[src/rtl/shader_pkg.sv]
// ---------------------------------------------------------------------------
// shader_pkg
//   Shared definitions for the shader execute core:
//     - opcode group localparams (instr[7:6])
//     - 4-bit single-arg subop enum (instr[5:2])
//     - 2-bit logic / arithmetic subops (instr[5:4])
//     - 16-entry x 6-bit quarter-wave sine table
//     - decoded-instruction struct and field extraction functions
// ---------------------------------------------------------------------------
package shader_pkg;

    // Opcode groups
    localparam logic [1:0] GRP_SINGLE = 2'b00;
    localparam logic [1:0] GRP_LOGIC  = 2'b01;
    localparam logic [1:0] GRP_ARITH  = 2'b10;
    localparam logic [1:0] GRP_LDI    = 2'b11;

    // Single-argument subops
    typedef enum logic [3:0] {
        OP_SETRGB  = 4'h0,
        OP_SETR    = 4'h1,
        OP_SETG    = 4'h2,
        OP_SETB    = 4'h3,
        OP_GETX    = 4'h4,
        OP_GETY    = 4'h5,
        OP_GETTIME = 4'h6,
        OP_GETUSER = 4'h7,
        OP_IFEQ    = 4'h8,
        OP_IFNE    = 4'h9,
        OP_IFGE    = 4'hA,
        OP_IFLT    = 4'hB,
        OP_MUL     = 4'hC,
        OP_DOUBLE  = 4'hD,
        OP_HALF    = 4'hE,
        OP_SINE    = 4'hF
    } subop_e;

    // Logic group subops
    localparam logic [1:0] LOP_AND = 2'b00;
    localparam logic [1:0] LOP_OR  = 2'b01;
    localparam logic [1:0] LOP_NOT = 2'b10;
    localparam logic [1:0] LOP_XOR = 2'b11;

    // Arithmetic group subops
    localparam logic [1:0] AOP_MOV = 2'b00;
    localparam logic [1:0] AOP_ADD = 2'b01;
    localparam logic [1:0] AOP_SHL = 2'b10;
    localparam logic [1:0] AOP_SHR = 2'b11;

    // Quarter-wave sine, index 15 first in the packed literal
    localparam logic [15:0][5:0] SINE_LUT = {
        6'd63, 6'd62, 6'd61, 6'd59, 6'd57, 6'd54, 6'd50, 6'd46,
        6'd42, 6'd37, 6'd31, 6'd25, 6'd19, 6'd13, 6'd6,  6'd0
    };

    typedef struct packed {
        logic [1:0] grp;
        subop_e     subop;
        logic [1:0] op2;    // logic / arith subop
        logic [1:0] arg0;   // destination / single operand
        logic [1:0] arg1;   // second operand
        logic [5:0] imm;
    } instr_t;

    function automatic logic [1:0] arg0(input logic [7:0] instr);
        return instr[1:0];
    endfunction

    function automatic logic [1:0] arg1(input logic [7:0] instr);
        return instr[3:2];
    endfunction

    function automatic instr_t decode(input logic [7:0] instr);
        instr_t d;
        d.grp   = instr[7:6];
        d.subop = subop_e'(instr[5:2]);
        d.op2   = instr[5:4];
        d.arg0  = arg0(instr);
        d.arg1  = arg1(instr);
        d.imm   = instr[5:0];
        return d;
    endfunction

endpackage

[src/rtl/shader_core_pipe_mul.sv]
// ---------------------------------------------------------------------------
// shader_mul_seq
//   Iterative shift-add multiplier returning the high half of op_a*op_b.
//   One multiplier bit per cycle; busy for exactly DATA_W cycles after start.
//   Only compiled into the core when SHADER_MUL_EN is defined.
// Ports:
//   clk_i, rst_i   clock, async active-high reset
//   start          load operands and begin (ignored while busy)
//   abort          drop an in-flight multiply, no done pulse
//   op_a, op_b     multiplicand / multiplier
//   busy           multiply in progress
//   done           last iteration this cycle (combinational)
//   prod_hi        (op_a*op_b) >> DATA_W, valid while done is high
// ---------------------------------------------------------------------------
module shader_mul_seq #(
    parameter int DATA_W = 6
) (
    input  logic              clk_i,
    input  logic              rst_i,
    input  logic              start,
    input  logic              abort,
    input  logic [DATA_W-1:0] op_a,
    input  logic [DATA_W-1:0] op_b,
    output logic              busy,
    output logic              done,
    output logic [DATA_W-1:0] prod_hi
);
    localparam int CNT_W = $clog2(DATA_W);
    localparam logic [CNT_W-1:0] LAST = CNT_W'(DATA_W - 1);

    logic [DATA_W-1:0] mcand;
    logic [DATA_W-1:0] hi;
    logic [DATA_W-1:0] lo;
    logic [CNT_W-1:0]  cnt;
    logic [DATA_W:0]   sum;

    // Classic right-shifting accumulator: {hi,lo} holds partial product
    // with the untouched multiplier bits still sitting in lo.
    assign sum     = {1'b0, hi} + (lo[0] ? {1'b0, mcand} : '0);
    assign done    = busy && (cnt == LAST);
    assign prod_hi = sum[DATA_W:1];

    always_ff @(posedge clk_i or posedge rst_i) begin
        if (rst_i) begin
            busy  <= 1'b0;
            mcand <= '0;
            hi    <= '0;
            lo    <= '0;
            cnt   <= '0;
        end else if (start && !busy) begin
            busy  <= 1'b1;
            mcand <= op_a;
            hi    <= '0;
            lo    <= op_b;
            cnt   <= '0;
        end else if (busy) begin
            if (abort) begin
                busy <= 1'b0;
            end else begin
                hi  <= sum[DATA_W:1];
                lo  <= {sum[0], lo[DATA_W-1:1]};
                cnt <= cnt + 1'b1;
                if (cnt == LAST) busy <= 1'b0;
            end
        end
    end

endmodule

[src/rtl/shader_core_pipe.sv]
// ---------------------------------------------------------------------------
// shader_core_pipe
//   Executes one 8-bit shader instruction per accepted valid/ready beat
//   against a 4-entry DATA_W register file, builds a working colour per
//   pixel and commits it to rgb_o on pixel_end_i.
//   Optional feature macro: SHADER_MUL_EN (adds the multi-cycle MUL opcode;
//   without it 00_1100_aa is a NOP and instr_ready_o is tied high).
// Ports:
//   clk_i, rst_i        clock, async active-high reset
//   instr_i/_valid_i    instruction beat in
//   instr_ready_o       core can accept (low only while MUL is running)
//   pixel_start_i       clear working colour/skip, abort MUL
//   pixel_end_i         commit working colour to rgb_o
//   x_pos_i, y_pos_i    pixel coordinates
//   time_i, user_i      frame time, user value
//   rgb_o               committed colour, R in the MSBs
//   rgb_valid_o         one-cycle pulse when rgb_o updates
// ---------------------------------------------------------------------------
module shader_core_pipe
    import shader_pkg::*;
#(
    parameter int DATA_W = 6,
    parameter int CH_W   = 2,
    localparam int RGB_W = 3 * CH_W
) (
    input  logic              clk_i,
    input  logic              rst_i,
    input  logic [7:0]        instr_i,
    input  logic              instr_valid_i,
    output logic              instr_ready_o,
    input  logic              pixel_start_i,
    input  logic              pixel_end_i,
    input  logic [DATA_W-1:0] x_pos_i,
    input  logic [DATA_W-1:0] y_pos_i,
    input  logic [DATA_W-1:0] time_i,
    input  logic [DATA_W-1:0] user_i,
    output logic [RGB_W-1:0]  rgb_o,
    output logic              rgb_valid_o
);
    localparam logic [DATA_W-1:0] DW_L = DATA_W[DATA_W-1:0];

    logic [3:0][DATA_W-1:0] regs, regs_n;
    logic [RGB_W-1:0]       rgb, rgb_n;
    logic                   skip, skip_n;

    instr_t            d;
    logic              accept;
    logic              skip_eff;
    logic [DATA_W-1:0] ra, rb, r0;
    logic [3:0]        sine_idx;

    assign d        = decode(instr_i);
    assign accept   = instr_valid_i && instr_ready_o;
    // An instruction arriving with pixel_start_i sees the cleared skip.
    assign skip_eff = skip && !pixel_start_i;
    assign ra       = regs[d.arg0];
    assign rb       = regs[d.arg1];
    assign r0       = regs[0];
    assign sine_idx = r0[DATA_W-1 -: 4];

`ifdef SHADER_MUL_EN
    logic              mul_start;
    logic              mul_busy;
    logic              mul_done;
    logic [DATA_W-1:0] mul_prod;
    logic [1:0]        mul_dst;

    shader_mul_seq #(.DATA_W(DATA_W)) u_mul (
        .clk_i   (clk_i),
        .rst_i   (rst_i),
        .start   (mul_start),
        .abort   (pixel_start_i),
        .op_a    (ra),
        .op_b    (r0),
        .busy    (mul_busy),
        .done    (mul_done),
        .prod_hi (mul_prod)
    );

    assign instr_ready_o = !mul_busy;

    always_ff @(posedge clk_i or posedge rst_i) begin
        if (rst_i)          mul_dst <= '0;
        else if (mul_start) mul_dst <= d.arg0;
    end
`else
    assign instr_ready_o = 1'b1;
`endif

    always_comb begin
        regs_n = regs;
        rgb_n  = pixel_start_i ? '0 : rgb;
        skip_n = pixel_start_i ? 1'b0 : skip;
`ifdef SHADER_MUL_EN
        mul_start = 1'b0;
`endif
        if (accept) begin
            if (skip_eff) begin
                skip_n = 1'b0;
            end else begin
                case (d.grp)
                    GRP_SINGLE: begin
                        case (d.subop)
                            OP_SETRGB:  rgb_n = ra[RGB_W-1:0];
                            OP_SETR:    rgb_n[3*CH_W-1 -: CH_W] = ra[CH_W-1:0];
                            OP_SETG:    rgb_n[2*CH_W-1 -: CH_W] = ra[CH_W-1:0];
                            OP_SETB:    rgb_n[CH_W-1:0]         = ra[CH_W-1:0];
                            OP_GETX:    regs_n[d.arg0] = x_pos_i;
                            OP_GETY:    regs_n[d.arg0] = y_pos_i;
                            OP_GETTIME: regs_n[d.arg0] = time_i;
                            OP_GETUSER: regs_n[d.arg0] = user_i;
                            OP_IFEQ:    skip_n = !(ra == r0);
                            OP_IFNE:    skip_n = !(ra != r0);
                            OP_IFGE:    skip_n = !(ra >= r0);
                            OP_IFLT:    skip_n = !(ra <  r0);
`ifdef SHADER_MUL_EN
                            OP_MUL:     mul_start = 1'b1;
`endif
                            OP_DOUBLE:  regs_n[d.arg0] = ra << 1;
                            OP_HALF:    regs_n[d.arg0] = ra >> 1;
                            OP_SINE:    regs_n[d.arg0] =
                                            DATA_W'(SINE_LUT[sine_idx]) << (DATA_W - 6);
                            default: ;
                        endcase
                    end
                    GRP_LOGIC: begin
                        case (d.op2)
                            LOP_AND: regs_n[d.arg0] = ra & rb;
                            LOP_OR:  regs_n[d.arg0] = ra | rb;
                            LOP_NOT: regs_n[d.arg0] = ~rb;
                            default: regs_n[d.arg0] = ra ^ rb;
                        endcase
                    end
                    GRP_ARITH: begin
                        case (d.op2)
                            AOP_MOV: regs_n[d.arg0] = rb;
                            AOP_ADD: regs_n[d.arg0] = ra + rb;
                            // Oversized shift amounts flush to zero
                            AOP_SHL: regs_n[d.arg0] = (rb >= DW_L) ? '0 : (ra << rb);
                            default: regs_n[d.arg0] = (rb >= DW_L) ? '0 : (ra >> rb);
                        endcase
                    end
                    default: regs_n[0] = DATA_W'(d.imm);
                endcase
            end
        end
`ifdef SHADER_MUL_EN
        // No accept can coincide with done since ready is low while busy.
        if (mul_done && !pixel_start_i) regs_n[mul_dst] = mul_prod;
`endif
    end

    always_ff @(posedge clk_i or posedge rst_i) begin
        if (rst_i) begin
            regs        <= '0;
            rgb         <= '0;
            skip        <= 1'b0;
            rgb_o       <= '0;
            rgb_valid_o <= 1'b0;
        end else begin
            regs        <= regs_n;
            rgb         <= rgb_n;
            skip        <= skip_n;
            rgb_valid_o <= pixel_end_i;
            // Simultaneous start+end commits the colour from before the clear.
            if (pixel_end_i) rgb_o <= pixel_start_i ? rgb : rgb_n;
        end
    end

endmodule

[config.mk]
export PLATFORM = asap7
export DESIGN_NAME = shader_core_pipe
export DESIGN_NICKNAME = d
export VERILOG_FILES = /design/src/rtl/shader_pkg.sv /design/src/rtl/shader_core_pipe_mul.sv /design/src/rtl/shader_core_pipe.sv
export SDC_FILE = /design/constraint.sdc
export NUM_CORES = 1
export LEC_CHECK = 0
export ABC_CLOCK_PERIOD_IN_PS = 390
export BUFFER_PORTS_ARGS = -buffer_cell BUFx2_ASAP7_75t_R
export CAP_MARGIN = 20
export CORE_MARGIN = 1
export CORE_UTILIZATION = 55
export CORNER = BC
export DETAILED_ROUTE_END_ITERATION = 7
export PLACE_DENSITY_LB_ADDON = 0.25
export SLEW_MARGIN = 30
export SYNTH_ARGS = -nofsm -noshare
export SYNTH_HDL_FRONTEND = slang
export SYNTH_HIERARCHICAL = 1
export SYNTH_MINIMUM_KEEP_SIZE = 0
export SYNTH_SLANG_ARGS = --single-unit
[constraint.sdc]
# times in ps, capacitances in fF
create_clock -name clk_i -period 390 [get_ports clk_i]
set_input_delay 117 -clock clk_i [delete_from_list [all_inputs] [get_ports clk_i]]
set_output_delay 117 -clock clk_i [all_outputs]
set_load 5 [all_outputs]
# Word-level counts from Yosys, hierarchy flattened
# Memories as Yosys holds them, arrays and structs flattened.
# Index checks and enable logic that the tools add are counted.
dict set report op_classes {
  n_addsub 1
  bitwise 5
  shifts 2
  eq_ne 21
  magnitude_cmp 7
  mux 42
  reduce_logical 14
}
# cell n
set ops {}
lappend ops {{24-bit bitwise mux} 15}
lappend ops {{24-bit one-hot mux with 7 select lines} 1}
lappend ops {{24-bit one-hot mux with 3 select lines} 2}
lappend ops {{6-bit 2-to-1 mux} 11}
lappend ops {{18-bit one-hot mux with 3 select lines} 1}
lappend ops {{4-bit == test (second input constant)} 7}
lappend ops {{6-bit binary-select mux with 2-bit select} 2}
lappend ops {{6-bit one-hot mux with 3 select lines} 1}
lappend ops {{4-bit by 3-bit == test with 1-bit output (second input constant)} 4}
lappend ops {{6-bit demux with 2-bit select} 1}
lappend ops {{4-bit by 2-bit == test with 1-bit output (second input constant)} 2}
lappend ops {{8-bit by 1-bit != test with 1-bit output (second input constant)} 1}
lappend ops {{2-bit one-hot mux with 2 select lines} 2}
lappend ops {{6-bit adder} 1}
lappend ops {{6-bit bitwise AND} 1}
lappend ops {{6-bit == test} 1}
lappend ops {{6-bit by 3-bit greater-or-equal comparator with 1-bit output (second input constant)} 1}
lappend ops {{6-bit greater-or-equal comparator} 1}
lappend ops {{2-bit by 3-bit less-than comparator with 1-bit output (second input constant)} 2}
lappend ops {{6-bit less-than comparator} 1}
lappend ops {{6-bit != test} 1}
lappend ops {{6-bit inverter} 1}
lappend ops {{6-bit bitwise OR} 1}
lappend ops {{6-bit by 6-bit left shift with 6-bit output} 1}
lappend ops {{19 further kinds} 30}
dict set report totals {
  output_inout_bits 8
  rom_bits 96
  in_bits 37
  ff_bits 38
  word_cells 101
  memories 1
}
# memory words width read_ports rd_clocked_by_memory_dff wr line_no
set mem_list {}
lappend mem_list {{(no name shown)} 16 6 1 0 0 shader_core_pipe.sv:122} ;# DATA_W'(SINE_LUT[sine_idx]) << (DATA_W - 6);

# Longest topological paths before layout
# Gate-level depths: netlist of run 1.
dict set report logic_depth {
  depth_word 8
  mapped_depth 12
  depth_no_buf 9
}

# Worst setup path after synthesis of run 1
# OpenSTA, ideal clock, no wires.
dict set report synth_path {
  kind {input-to-reg}
  from {input instr_i[3]}
  to {register regs[12] (netlist name)}
  setup_slack_ps 32.7
  stages 11
  required_time_ps 375.3
  setup_time_ps 14.7
  arrival_ps 342.7
  path_buffers 3
  cell_sequence {BUFx6f > BUFx3 > BUFx3 > OA211x2 > OR2x2 > OR5x1 > AO32x1 > AO221x1 > NAND2x1 > OR5x1 > OA21x2}
}
dict set report synth_via {
  elab_chain_cells 7
  elab_cells_between_ends 33
  cone_classes {1 x add/sub; 1 x order compare; 8 x eq/ne; 2 x shift; 16 x mux; 4 x bitwise; 1 x reduce/logical}
}
# element line_no
set synth_rtl {}
lappend synth_rtl {{from (decl)} shader_core_pipe.sv:28} ;# input logic [7:0] instr_i,
lappend synth_rtl {{6-bit binary-select mux with 2-bit select} shader_core_pipe.sv:57} ;# assign rb = regs[d.arg1];
lappend synth_rtl {{6-bit 2-to-1 mux (implied by the code)} shader_core_pipe.sv:57}
lappend synth_rtl {{6-bit by 3-bit greater-or-equal comparator with 1-bit output (tied with other cells)} {shader_core_pipe.sv:139, shader_core_pipe.sv:140}}
lappend synth_rtl {{6-bit 2-to-1 mux (on tied branches)} {shader_core_pipe.sv:140, shader_core_pipe.sv:139}}
lappend synth_rtl {{24-bit bitwise mux (on tied branches)} {shader_core_pipe.sv:140, shader_core_pipe.sv:139}}
lappend synth_rtl {{24-bit one-hot mux with 3 select lines} shader_core_pipe.sv:135} ;# case (d.op2)
lappend synth_rtl {{18-bit one-hot mux with 3 select lines} shader_core_pipe.sv:101} ;# case (d.grp)
lappend synth_rtl {{to (signal assigned)} shader_core_pipe.sv:161} ;# regs <= regs_n;
lappend synth_rtl {{to (decl)} shader_core_pipe.sv:42} ;# logic [3:0][DATA_W-1:0] regs, regs_n;
# Several ways; a longest one is shown, not always the timed one. The select of a mux whose other input is x is not followed.
# A chain may end at the register's enable or synchronous reset.

# Worst setup path after layout of run 1
dict set report layout_path {
  from {input instr_i[3]}
  to {register regs[21] (netlist name)}
}
# Same word-level chain as after synthesis.

==> flow_metrics.tcl, run 1 <==
set metrics [dict create \
    status "complete, no violations" \
    drive_gt1_share_pct 39.4 \
    finalCritPeriodShare_pct 88.7 \
    rrSetupSlack_ps 58 \
    grt_pass1_vias 7515 \
    nets 873 \
    critPathMaxFanout 13 \
    reg2reg_from "r0[3]" \
    cp-start-kind "input pin" \
    dieArea_um2 217 \
    finalCriticalPeriod_ps 346 \
    ys_ff_latch 38 \
    power_density_nw_per_um2 9410 \
    synthTopCellsByArea "DFFASRHQNx1, AO21x1, AND2x2" \
    routabilityCongestion 0.623 \
    grt_max_degree 25 \
    drt_wl_total_um 2860 \
    start_util_pct 56.6 \
    cts.reportedPaths.clkPinSlew_ps 17 \
    post_drt_via_cell_ratio 9.34 \
    cts_setup_buffers 0 \
    setup_viol 0 \
    final_common_cell "AO21x1" \
    yosys_warnings 32 \
    drtAntennaViolNets 0 \
    skew_ps 3.50 \
    route.top_layer_used "M6" \
    critPathArrivalTime_ps 386 \
    grt_pass1_wl_um 4210 \
    fmax_mhz 2890 \
    dpl.hpwl_um 2190 \
    endpoint "regs[21]" \
    holdWs_ps 46.9 \
    area_growth_pct 8.26 \
    fp.dieW_um 14.7 \
    clk_latency_ps 45 \
    reg2reg_depth 9 \
    max_cap_violations 0 \
    synthCells 766 \
    cts_hold_buf 0 \
    synth.distinct_cells 44 \
    ys.flop_type "DFFASRHQNx1" \
    worst_pin_slew_ps 123 \
    hold_viol 0 \
    ys_async_sr_fraction_pct 100 \
    worstHoldPathType "reg -> reg" \
    cts_root_buffer "BUFx4" \
    num_rows 46 \
    antenna_cells 0 \
    end_kind "register" \
    synth_top_area_share_pct 16.2 \
    slew_headroom_pct 61.6 \
    critical_path_class "in -> reg" \
    critical_path_required_ps 430 \
    ctsHtreeMaxLevel 2 \
    syn_area_um2 89.2 \
    synth-seq-area-share_pct 16.2 \
    fin_setup_tns_ps 0 \
    fillers 866 \
    drt_iter0_markers 313 \
    maxSlewViolCount 0 \
    wl_m3_um 1390 \
    dr.pass1.iters 4 \
    numCtsBuffers 5 \
    die_y_um 14.7 \
    startpoint "instr_i[3]" \
    gr-total-overflow 0 \
    rsz0062_at_grt "no" \
    yosysTopAreaCell "DFFASRHQNx1" \
    io_buffers 43 \
    via_count 8660 \
    final_cell_mix "AO21x1, AND2x2, NAND2x1" \
    p_leak_nw 55.9 \
    max-vdd-ir-drop_mv 2.51 \
    worstReg2RegEnd "regs[13]" \
    wl_per_cell_um 3.08 \
    post_cts_resized 0 \
    ioPinCount 45 \
    clkSinkCount 38 \
    wl_m4_um 492 \
    drt-m2-wl_um 860 \
    grt_usage_pct 15.9 \
    clockBufferDepth 2 \
    drc 0 \
    avgSynthCellArea_um2 0.116 \
    cts_tree "built" \
    core_um2 158 \
]
layer usage:
layer	vias to the layer above	GRT usage [%]
M7	-	0
M6	0	0
M5	2	4.00
M4	107	5.10
M3	980	32.4
M2	4581	35.6
M1	2990	-
cell usage after synthesis (all sizes together) (11+ instances only):
master / n
AO22: 13
OA211: 46
NOR2: 19
OA21: 48
NAND2: 61
XNOR2: 11
OR4: 13
AND2: 73
AND4: 15
INV: 50
AOI211: 16
AO221: 28
OR3: 39
AO32: 25
AO211: 20
AO21: 84
AND3: 39
DFFASRHQN: 38
BUF: 64
through the flow:
| step | instance area (um2) | power (W) | util (%) | cells | worst slack (ps) |
|---|---|---|---|---|---|
| 3_5_place_dp | 95.8 | 0.000799 | 60.8 | 921 | 3.29 |
| 4_1_cts | 96.5 | 0.000892 | 61.2 | 927 | 48.0 |
| 2_1_floorplan | 90.8 | 0.000705 | - | 804 | 32.7 |
| 6_report | 96.5 | 0.000908 | 61.2 | 927 | 44.2 |
| 5_1_grt | 96.5 | 0.000925 | 61.2 | 927 | 40.9 |
| 3_3_place_gp | 95.8 | 0.000793 | 60.8 | 921 | 4.26 |
how the worst min path moves through the flow:
stage	depth (start not counted)	slack (ps)	endpoint	from
final	2	47	rgb_o[2]	rgb_o[2]
after global routing	2	49	rgb_o[0]	rgb_o[0]
after CTS	2	47	rgb_o[2]	rgb_o[2]
after detailed placement	2	47	rgb_o[2]	rgb_o[2]
after global placement	2	47	rgb_o[5]	rgb_o[5]
after floorplan	1	43	regs[20]	regs[20]
where the power goes:
part	switching [W]	internal (W)	total, W
combinational	0.000320	0.000289	0.000609
clock	0.0000519	0.0000424	0.0000943
sequential	0.0000524	0.000152	0.000205
total	0.000424	0.000484	0.000908
cell type report:
| type | instances | area [um2] | area share [%] |
|---|---|---|---|
| Clock buffer | 6 | 0.685 | 0.710 |
| Inverter | 50 | 2.32 | 2.40 |
| Timing Repair Buffer | 89 | 7.51 | 7.78 |
| Multi-Input combinational cell | 613 | 67.2 | 69.6 |
| Tap cell | 92 | 2.68 | 2.78 |
| Tie cell | 39 | 1.71 | 1.77 |
| Sequential cell | 38 | 14.4 | 14.9 |
worst max-delay path, stage by stage:
cell	delay (ps)
BUFx2	22
BUFx6f	21
AND2x2	19
AOI211x1	20
OR4x1	38
OA211x2	28
AO21x1	15
AO32x1	24
AO221x1	32
AO221x1	24
AO22x2	19
sequential cells by signal, indices dropped and copies added (netlist names):
register,flops
regs,18
r0,6
rgb,6
rgb_o,6
rgb_valid_o,1
skip,1
logic make-up after synthesis:
logic type               count (synthesis)  synth area share (%)
XOR/XNOR                                12                  2.16
AO/OA/AOI/OAI                          325                  45.3
buffers and inverters                  114                  8.40
other                                    1                0.0491
AND/OR/NAND/NOR                        273                  27.5
adder cells (fa/ha/maj)                  3                 0.441
flip-flops                              38                  16.2
Power figures use the tool's default switching activity.
==> run 2: changes to the inputs <==
- SYNTH_HIERARCHICAL: 1 -> not set
- SYNTH_MINIMUM_KEEP_SIZE: 0 -> not set
==> run 2 against run 1 <==
Sequential power is essentially flat. Fmax shrank 0.72%. Highest routed layer unchanged. Worst setup slack lost 2.5 ps. Sequential share of layout area about the same. Largest power group unchanged.
==> flow_metrics.tcl, run 2 <==
set metrics [dict create \
    drive_gt1_share_pct 39.2 \
    die_y_um 14.7 \
    fmax_mhz 2870 \
    routabilityCongestion 0.668 \
    stdcell_area_um2 96.2 \
    drt_wl_total_um 2900 \
    path_cells "BUFx2 -> INVx2 -> AO211x2 -> AND4x1 -> AO211x2 -> NAND2x1 -> XOR2x2 -> AO221x1 -> AO221x1 -> AO22x2" \
    critPathMaxFanout 17 \
    start_util_pct 56.6 \
    via_count 8719 \
    fin_setup_tns_ps 0 \
    cp_slowest_cell "AO211x2" \
    cts_root_buffer "BUFx4" \
    finalCriticalPeriod_ps 348 \
    synthSimpleGateAreaFrac_pct 27.5 \
    clkSinkCount 38 \
    max_cap_violations 0 \
    synth_top_area_share_pct 16.2 \
    worstReg2RegEnd "regs[13]" \
    rrSetupSlack_ps 60 \
    critical_path_class "in -> reg" \
    rsz0062_at_grt "no" \
    drt_iter0_markers 360 \
    synth-seq-area-share_pct 16.2 \
    cts_setup_buffers 0 \
    slew_headroom_pct 64.9 \
    synthTopCellsByArea "DFFASRHQNx1, AO21x1, AND2x2" \
    fillers 876 \
    gr-total-overflow 0 \
    maxSlewViolCount 0 \
    p_total_w 0.000901 \
    cts_tree "built" \
    synthTopCellsByCount "AO21x1, AND2x2, NAND2x1" \
    power_density_nw_per_um2 9360 \
    nets 869 \
    critPathArrivalTime_ps 380 \
    drt-m2-wl_um 859 \
    setup_viol 0 \
    place_ws_ps 5.51 \
    wl_per_cell_um 3.13 \
    dpl.hpwl_um 2220 \
    yosys_warnings 1 \
    yosysMostFrequentCell "AO21x1" \
    stdcell_count 924 \
    core_um2 158 \
    num_rows 46 \
    critPathMaxStageDelay_ps 35 \
    status "complete, no violations" \
    reg2reg_depth 9 \
    endpoint "regs[21]" \
    hold_viol 0 \
    ioPinCount 45 \
    antenna_cells 0 \
    finalCritPeriodShare_pct 89.3 \
    synth-xor-area-share_pct 2.16 \
    ctsHtreeMaxLevel 2 \
    reg2reg_from "r0[3]" \
    io_buffers 43 \
    synth.distinct_cells 44 \
    drtAntennaViolNets 0 \
    placed_cell_area_um2 95.6 \
    wl_m3_um 1370 \
    post-place-cells 917 \
    area_growth_pct 7.90 \
    post_drt_via_cell_ratio 9.44 \
    dieArea_um2 217 \
    wl_m4_um 521 \
    ys.flop_type "DFFASRHQNx1" \
    drc 0 \
    end_kind "register" \
    max-vdd-ir-drop_mv 2.66 \
    grt_max_degree 25 \
    critical_path_required_ps 422 \
    grt_pass1_vias 7596 \
    cts_hold_buf 0 \
    grt_pass1_wl_um 4270 \
    clk_latency_ps 45 \
    syn_area_um2 89.2 \
    yosysTopAreaCell "DFFASRHQNx1" \
    cp-start-kind "input pin" \
    p_leak_nw 55.6 \
    grt_usage_pct 16.1 \
    regMostFlops "regs" \
    final_common_cell "AO21x1" \
    synth_comb_area_leader "compound AO/OA/AOI/OAI gates" \
    synth_compound_gate_area_share_pct 45.3 \
    dr.pass1.iters 4 \
    synthAdderAreaFrac_pct 0.441 \
    clockBufferDepth 2 \
    final_cell_mix "AO21x1, AND2x2, NAND2x1" \
    startpoint "instr_i[1]" \
    avgSynthCellArea_um2 0.116 \
    cts.reportedPaths.clkPinSlew_ps 17 \
    numCtsBuffers 5 \
    worstHoldPathType "reg -> reg" \
    fp.dieW_um 14.7 \
    timing.final.ws_setup_ps 41.7 \
    largest_register_ffs 18 \
    skew_ps 2.94 \
    ys_ff_latch 38 \
    worst_pin_slew_ps 112 \
    synthCells 766 \
    ys_async_sr_fraction_pct 100 \
    post_cts_resized 0 \
]
run 2: worst max-delay path: cells and delay by family:
kind | cells | cell delay, ps
AOI/OAI and AO/OA | 5 | 131
xor gates and xnor gates | 1 | 27
buffers and inverters | 2 | 51
and+or+nand+nor | 2 | 42
run 2: layout make-up:
class | count | area, um2 | share of cell area (%)
Inverter | 50 | 2.32 | 2.41
Tap cell | 92 | 2.68 | 2.79
Tie cell | 39 | 1.71 | 1.77
Timing Repair Buffer | 85 | 7.22 | 7.50
Multi-Input combinational cell | 613 | 67.2 | 69.9
Sequential cell | 38 | 14.4 | 15.0
Clock buffer | 7 | 0.656 | 0.682
run 2: cells by family after synthesis:
logic type | Yosys count
AO/OA/AOI/OAI | 325
XOR/XNOR | 12
adder cells (fa/ha/maj) | 3
buffers and inverters | 114
flip-flops | 38
other | 1
AND/OR/NAND/NOR | 273
run 2: stage by stage:
| stage | util [%] | hold slack (ps) |
|---|---|---|
| 2_1_floorplan | - | 43.3 |
| 3_3_place_gp | 60.6 | 46.7 |
| 3_5_place_dp | 60.6 | 46.9 |
| 4_1_cts | 61.0 | 47.4 |
| 5_1_grt | 61.0 | 48.9 |
| 6_report | 61.0 | 46.9 |
run 2: layer usage:
| layer | track usage (%) | vias up | share of wire (%) |
|---|---|---|---|
| M1 | - | 2983 | - |
| M2 | 35.6 | 4532 | 30 |
| M3 | 32.3 | 1050 | 47 |
| M4 | 5.76 | 144 | 18 |
| M5 | 4.94 | 10 | 4.7 |
| M6 | 0 | 0 | 0.10 |
| M7 | 0 | - | 0 |
run 2: worst min path at each step:
stage | start | end | slack [ps] | cells past startpoint
CTS | rgb_o[3] | rgb_o[3] | 47 | 2
floorplan | regs[20] | regs[20] | 43 | 1
global placement | rgb_o[1] | rgb_o[1] | 47 | 2
finish | rgb_o[3] | rgb_o[3] | 47 | 2
global route | rgb_o[2] | rgb_o[2] | 49 | 2
detailed placement | rgb_o[4] | rgb_o[4] | 47 | 2
run 2: power breakdown:
part	switching, W	total, W	internal [W]	leakage, nW
clock	0.0000533	0.0000907	0.0000374	0.468
combinational	0.000316	0.000603	0.000287	50.8
sequential	0.0000546	0.000207	0.000153	4.32
==> run 3: changes to the inputs <==
- MAX_ROUTING_LAYER: not set -> M5
==> run 3 against run 2 <==
First-iteration DRC count decreased by 3.6%. Register-to-register slack got worse by 4 ps. Cell count increased by 0.11%. Wire length increased by 0.28%.
==> flow_metrics.tcl, run 3 (synthesis gave the netlist of run 2 again) <==
set metrics [dict create \
    grt_pass1_vias 7531 \
    fin_util_pct 61.3 \
    clkSinkCount 38 \
    critPathMaxStageDelay_ps 35 \
    cts_setup_buffers 0 \
    slew_headroom_pct 64.0 \
    final_cell_mix "AO21x1, AND2x2, NAND2x1" \
    nets 869 \
    skew_ps 2.91 \
    p_comb_share_pct 64.9 \
    clk_latency_ps 45 \
    drt_wl_total_um 2900 \
    path_delay_family "compound AO/OA/AOI/OAI gates" \
    maxSlewViolCount 0 \
    power_density_nw_per_um2 9650 \
    cts_root_buffer "BUFx4" \
    p_sw_w 0.000430 \
    via_count 8880 \
    max_cap_violations 0 \
    clockPowerShare_pct 12.8 \
    status "complete, no violations" \
    clockBufferDepth 2 \
    dpl.hpwl_um 2210 \
    routabilityCongestion 0.784 \
    path_cells "BUFx2 -> INVx2 -> AO211x2 -> AND4x1 -> AO211x2 -> NAND2x1 -> XOR2x2 -> AO221x1 -> AO221x1 -> AO22x2" \
    stdcell_count 925 \
    gr-total-overflow 0 \
    p_int_w 0.000502 \
    post_cts_resized 0 \
    grt_pass1_wl_um 4260 \
    fp.dieW_um 14.7 \
    setup_viol 0 \
    wl_per_cell_um 3.14 \
    start_util_pct 56.6 \
    finalCriticalPeriod_ps 347 \
    cts.reportedPaths.clkPinSlew_ps 19 \
    regMostFlops "regs" \
    crit_buf_inv 2 \
    die_y_um 14.7 \
    largest_register_ffs 18 \
    final_common_cell "AO21x1" \
    num_rows 46 \
    dieArea_um2 217 \
    cp_slowest_cell "AO211x2" \
    grt_max_degree 25 \
    drive_gt1_share_pct 39.3 \
    post_drt_via_cell_ratio 9.60 \
    post-place-cells 917 \
    power_frac_seq_pct 22.3 \
    hold_viol 0 \
    core_um2 158 \
    rrSetupSlack_ps 55 \
    ctsHtreeMaxLevel 2 \
    fin_setup_tns_ps 0 \
    area_growth_pct 8.27 \
    numCtsBuffers 5 \
    worstHoldPathType "reg -> reg" \
    swShare_pct 46.1 \
    p_leak_nw 56.0 \
    rsz0062_at_grt "no" \
    drtAntennaViolNets 0 \
    finalCritPeriodShare_pct 88.9 \
    cp-start-kind "input pin" \
    antenna_cells 0 \
    critPathArrivalTime_ps 379 \
    drt_iter0_markers 347 \
    end_kind "register" \
    critPathMaxFanout 17 \
    grt_usage_pct 20.9 \
    place_ws_ps 4.75 \
    drc 0 \
    timing.final.ws_setup_ps 43.5 \
    io_buffers 43 \
    ioPinCount 45 \
    critical_path_class "in -> reg" \
    fillers 895 \
    cts_hold_buf 0 \
    dr.pass1.iters 4 \
    fmax_mhz 2890 \
    worst_pin_slew_ps 115 \
    critical_path_required_ps 422 \
    max-vdd-ir-drop_mv 2.80 \
    cts_tree "built" \
]
==> run 3: worst paths after layout <==
path | endpoint | start | cells past startpoint
worst max-delay path | regs[21] | instr_i[1] | 10
worst min-delay path | rgb_o[3] | rgb_o[3] | 2
worst max register to register | regs[13] | r0[3] | 9
worst min register to register | rgb_o[3] | rgb_o[3] | 2
max in group asynchronous | skip | rst_i | 3
min in group asynchronous | r0[3] | rst_i | 2
==> run 3: worst min-delay path: stages, from the launching register on <==
cell and delay [ps]:
DFFASRHQNx1 40, INVx1 7, AO21x1 14
==> run 3: power groups by stage <==
stage,clock (W),sequential (W),combinational (W)
2_1_floorplan,0,0.000183,0.000522
6_report,0.000119,0.000208,0.000605
3_3_place_gp,0,0.000208,0.000583
4_1_cts,0.000118,0.000205,0.000590
5_1_grt,0.000122,0.000208,0.000617
3_5_place_dp,0,0.000209,0.000587
==> run 3: through the flow <==
step | hold WS [ps] | total power, W | area, um2
2_1_floorplan | 43.3 | 0.000705 | 90.8
3_3_place_gp | 46.7 | 0.000791 | 95.6
3_5_place_dp | 46.8 | 0.000796 | 95.6
4_1_cts | 47.3 | 0.000913 | 96.5
5_1_grt | 48.6 | 0.000947 | 96.5
6_report | 46.8 | 0.000932 | 96.5
==> run 3: final cells by class <==
cell class	instances	area, um2	area share, %
flip-flops and latches	38	14.4	14.9
tie cells	39	1.71	1.77
well taps	92	2.68	2.78
inverters	50	2.32	2.40
clock buffers	8	0.991	1.03
multi-input cells	613	67.2	69.6
repair buffers	85	7.22	7.48
==> run 3: routing by layer <==
| layer | routed length [um] | GRT usage [%] | up-vias |
|---|---|---|---|
| M5 | 154 | 5.15 | 0 |
| M4 | 536 | 5.60 | 146 |
| M1 | - | - | 2984 |
| M3 | 1350 | 31.9 | 1113 |
| M7 | 0 | - | - |
| M6 | 0 | - | 0 |
| M2 | 861 | 35.8 | 4637 |
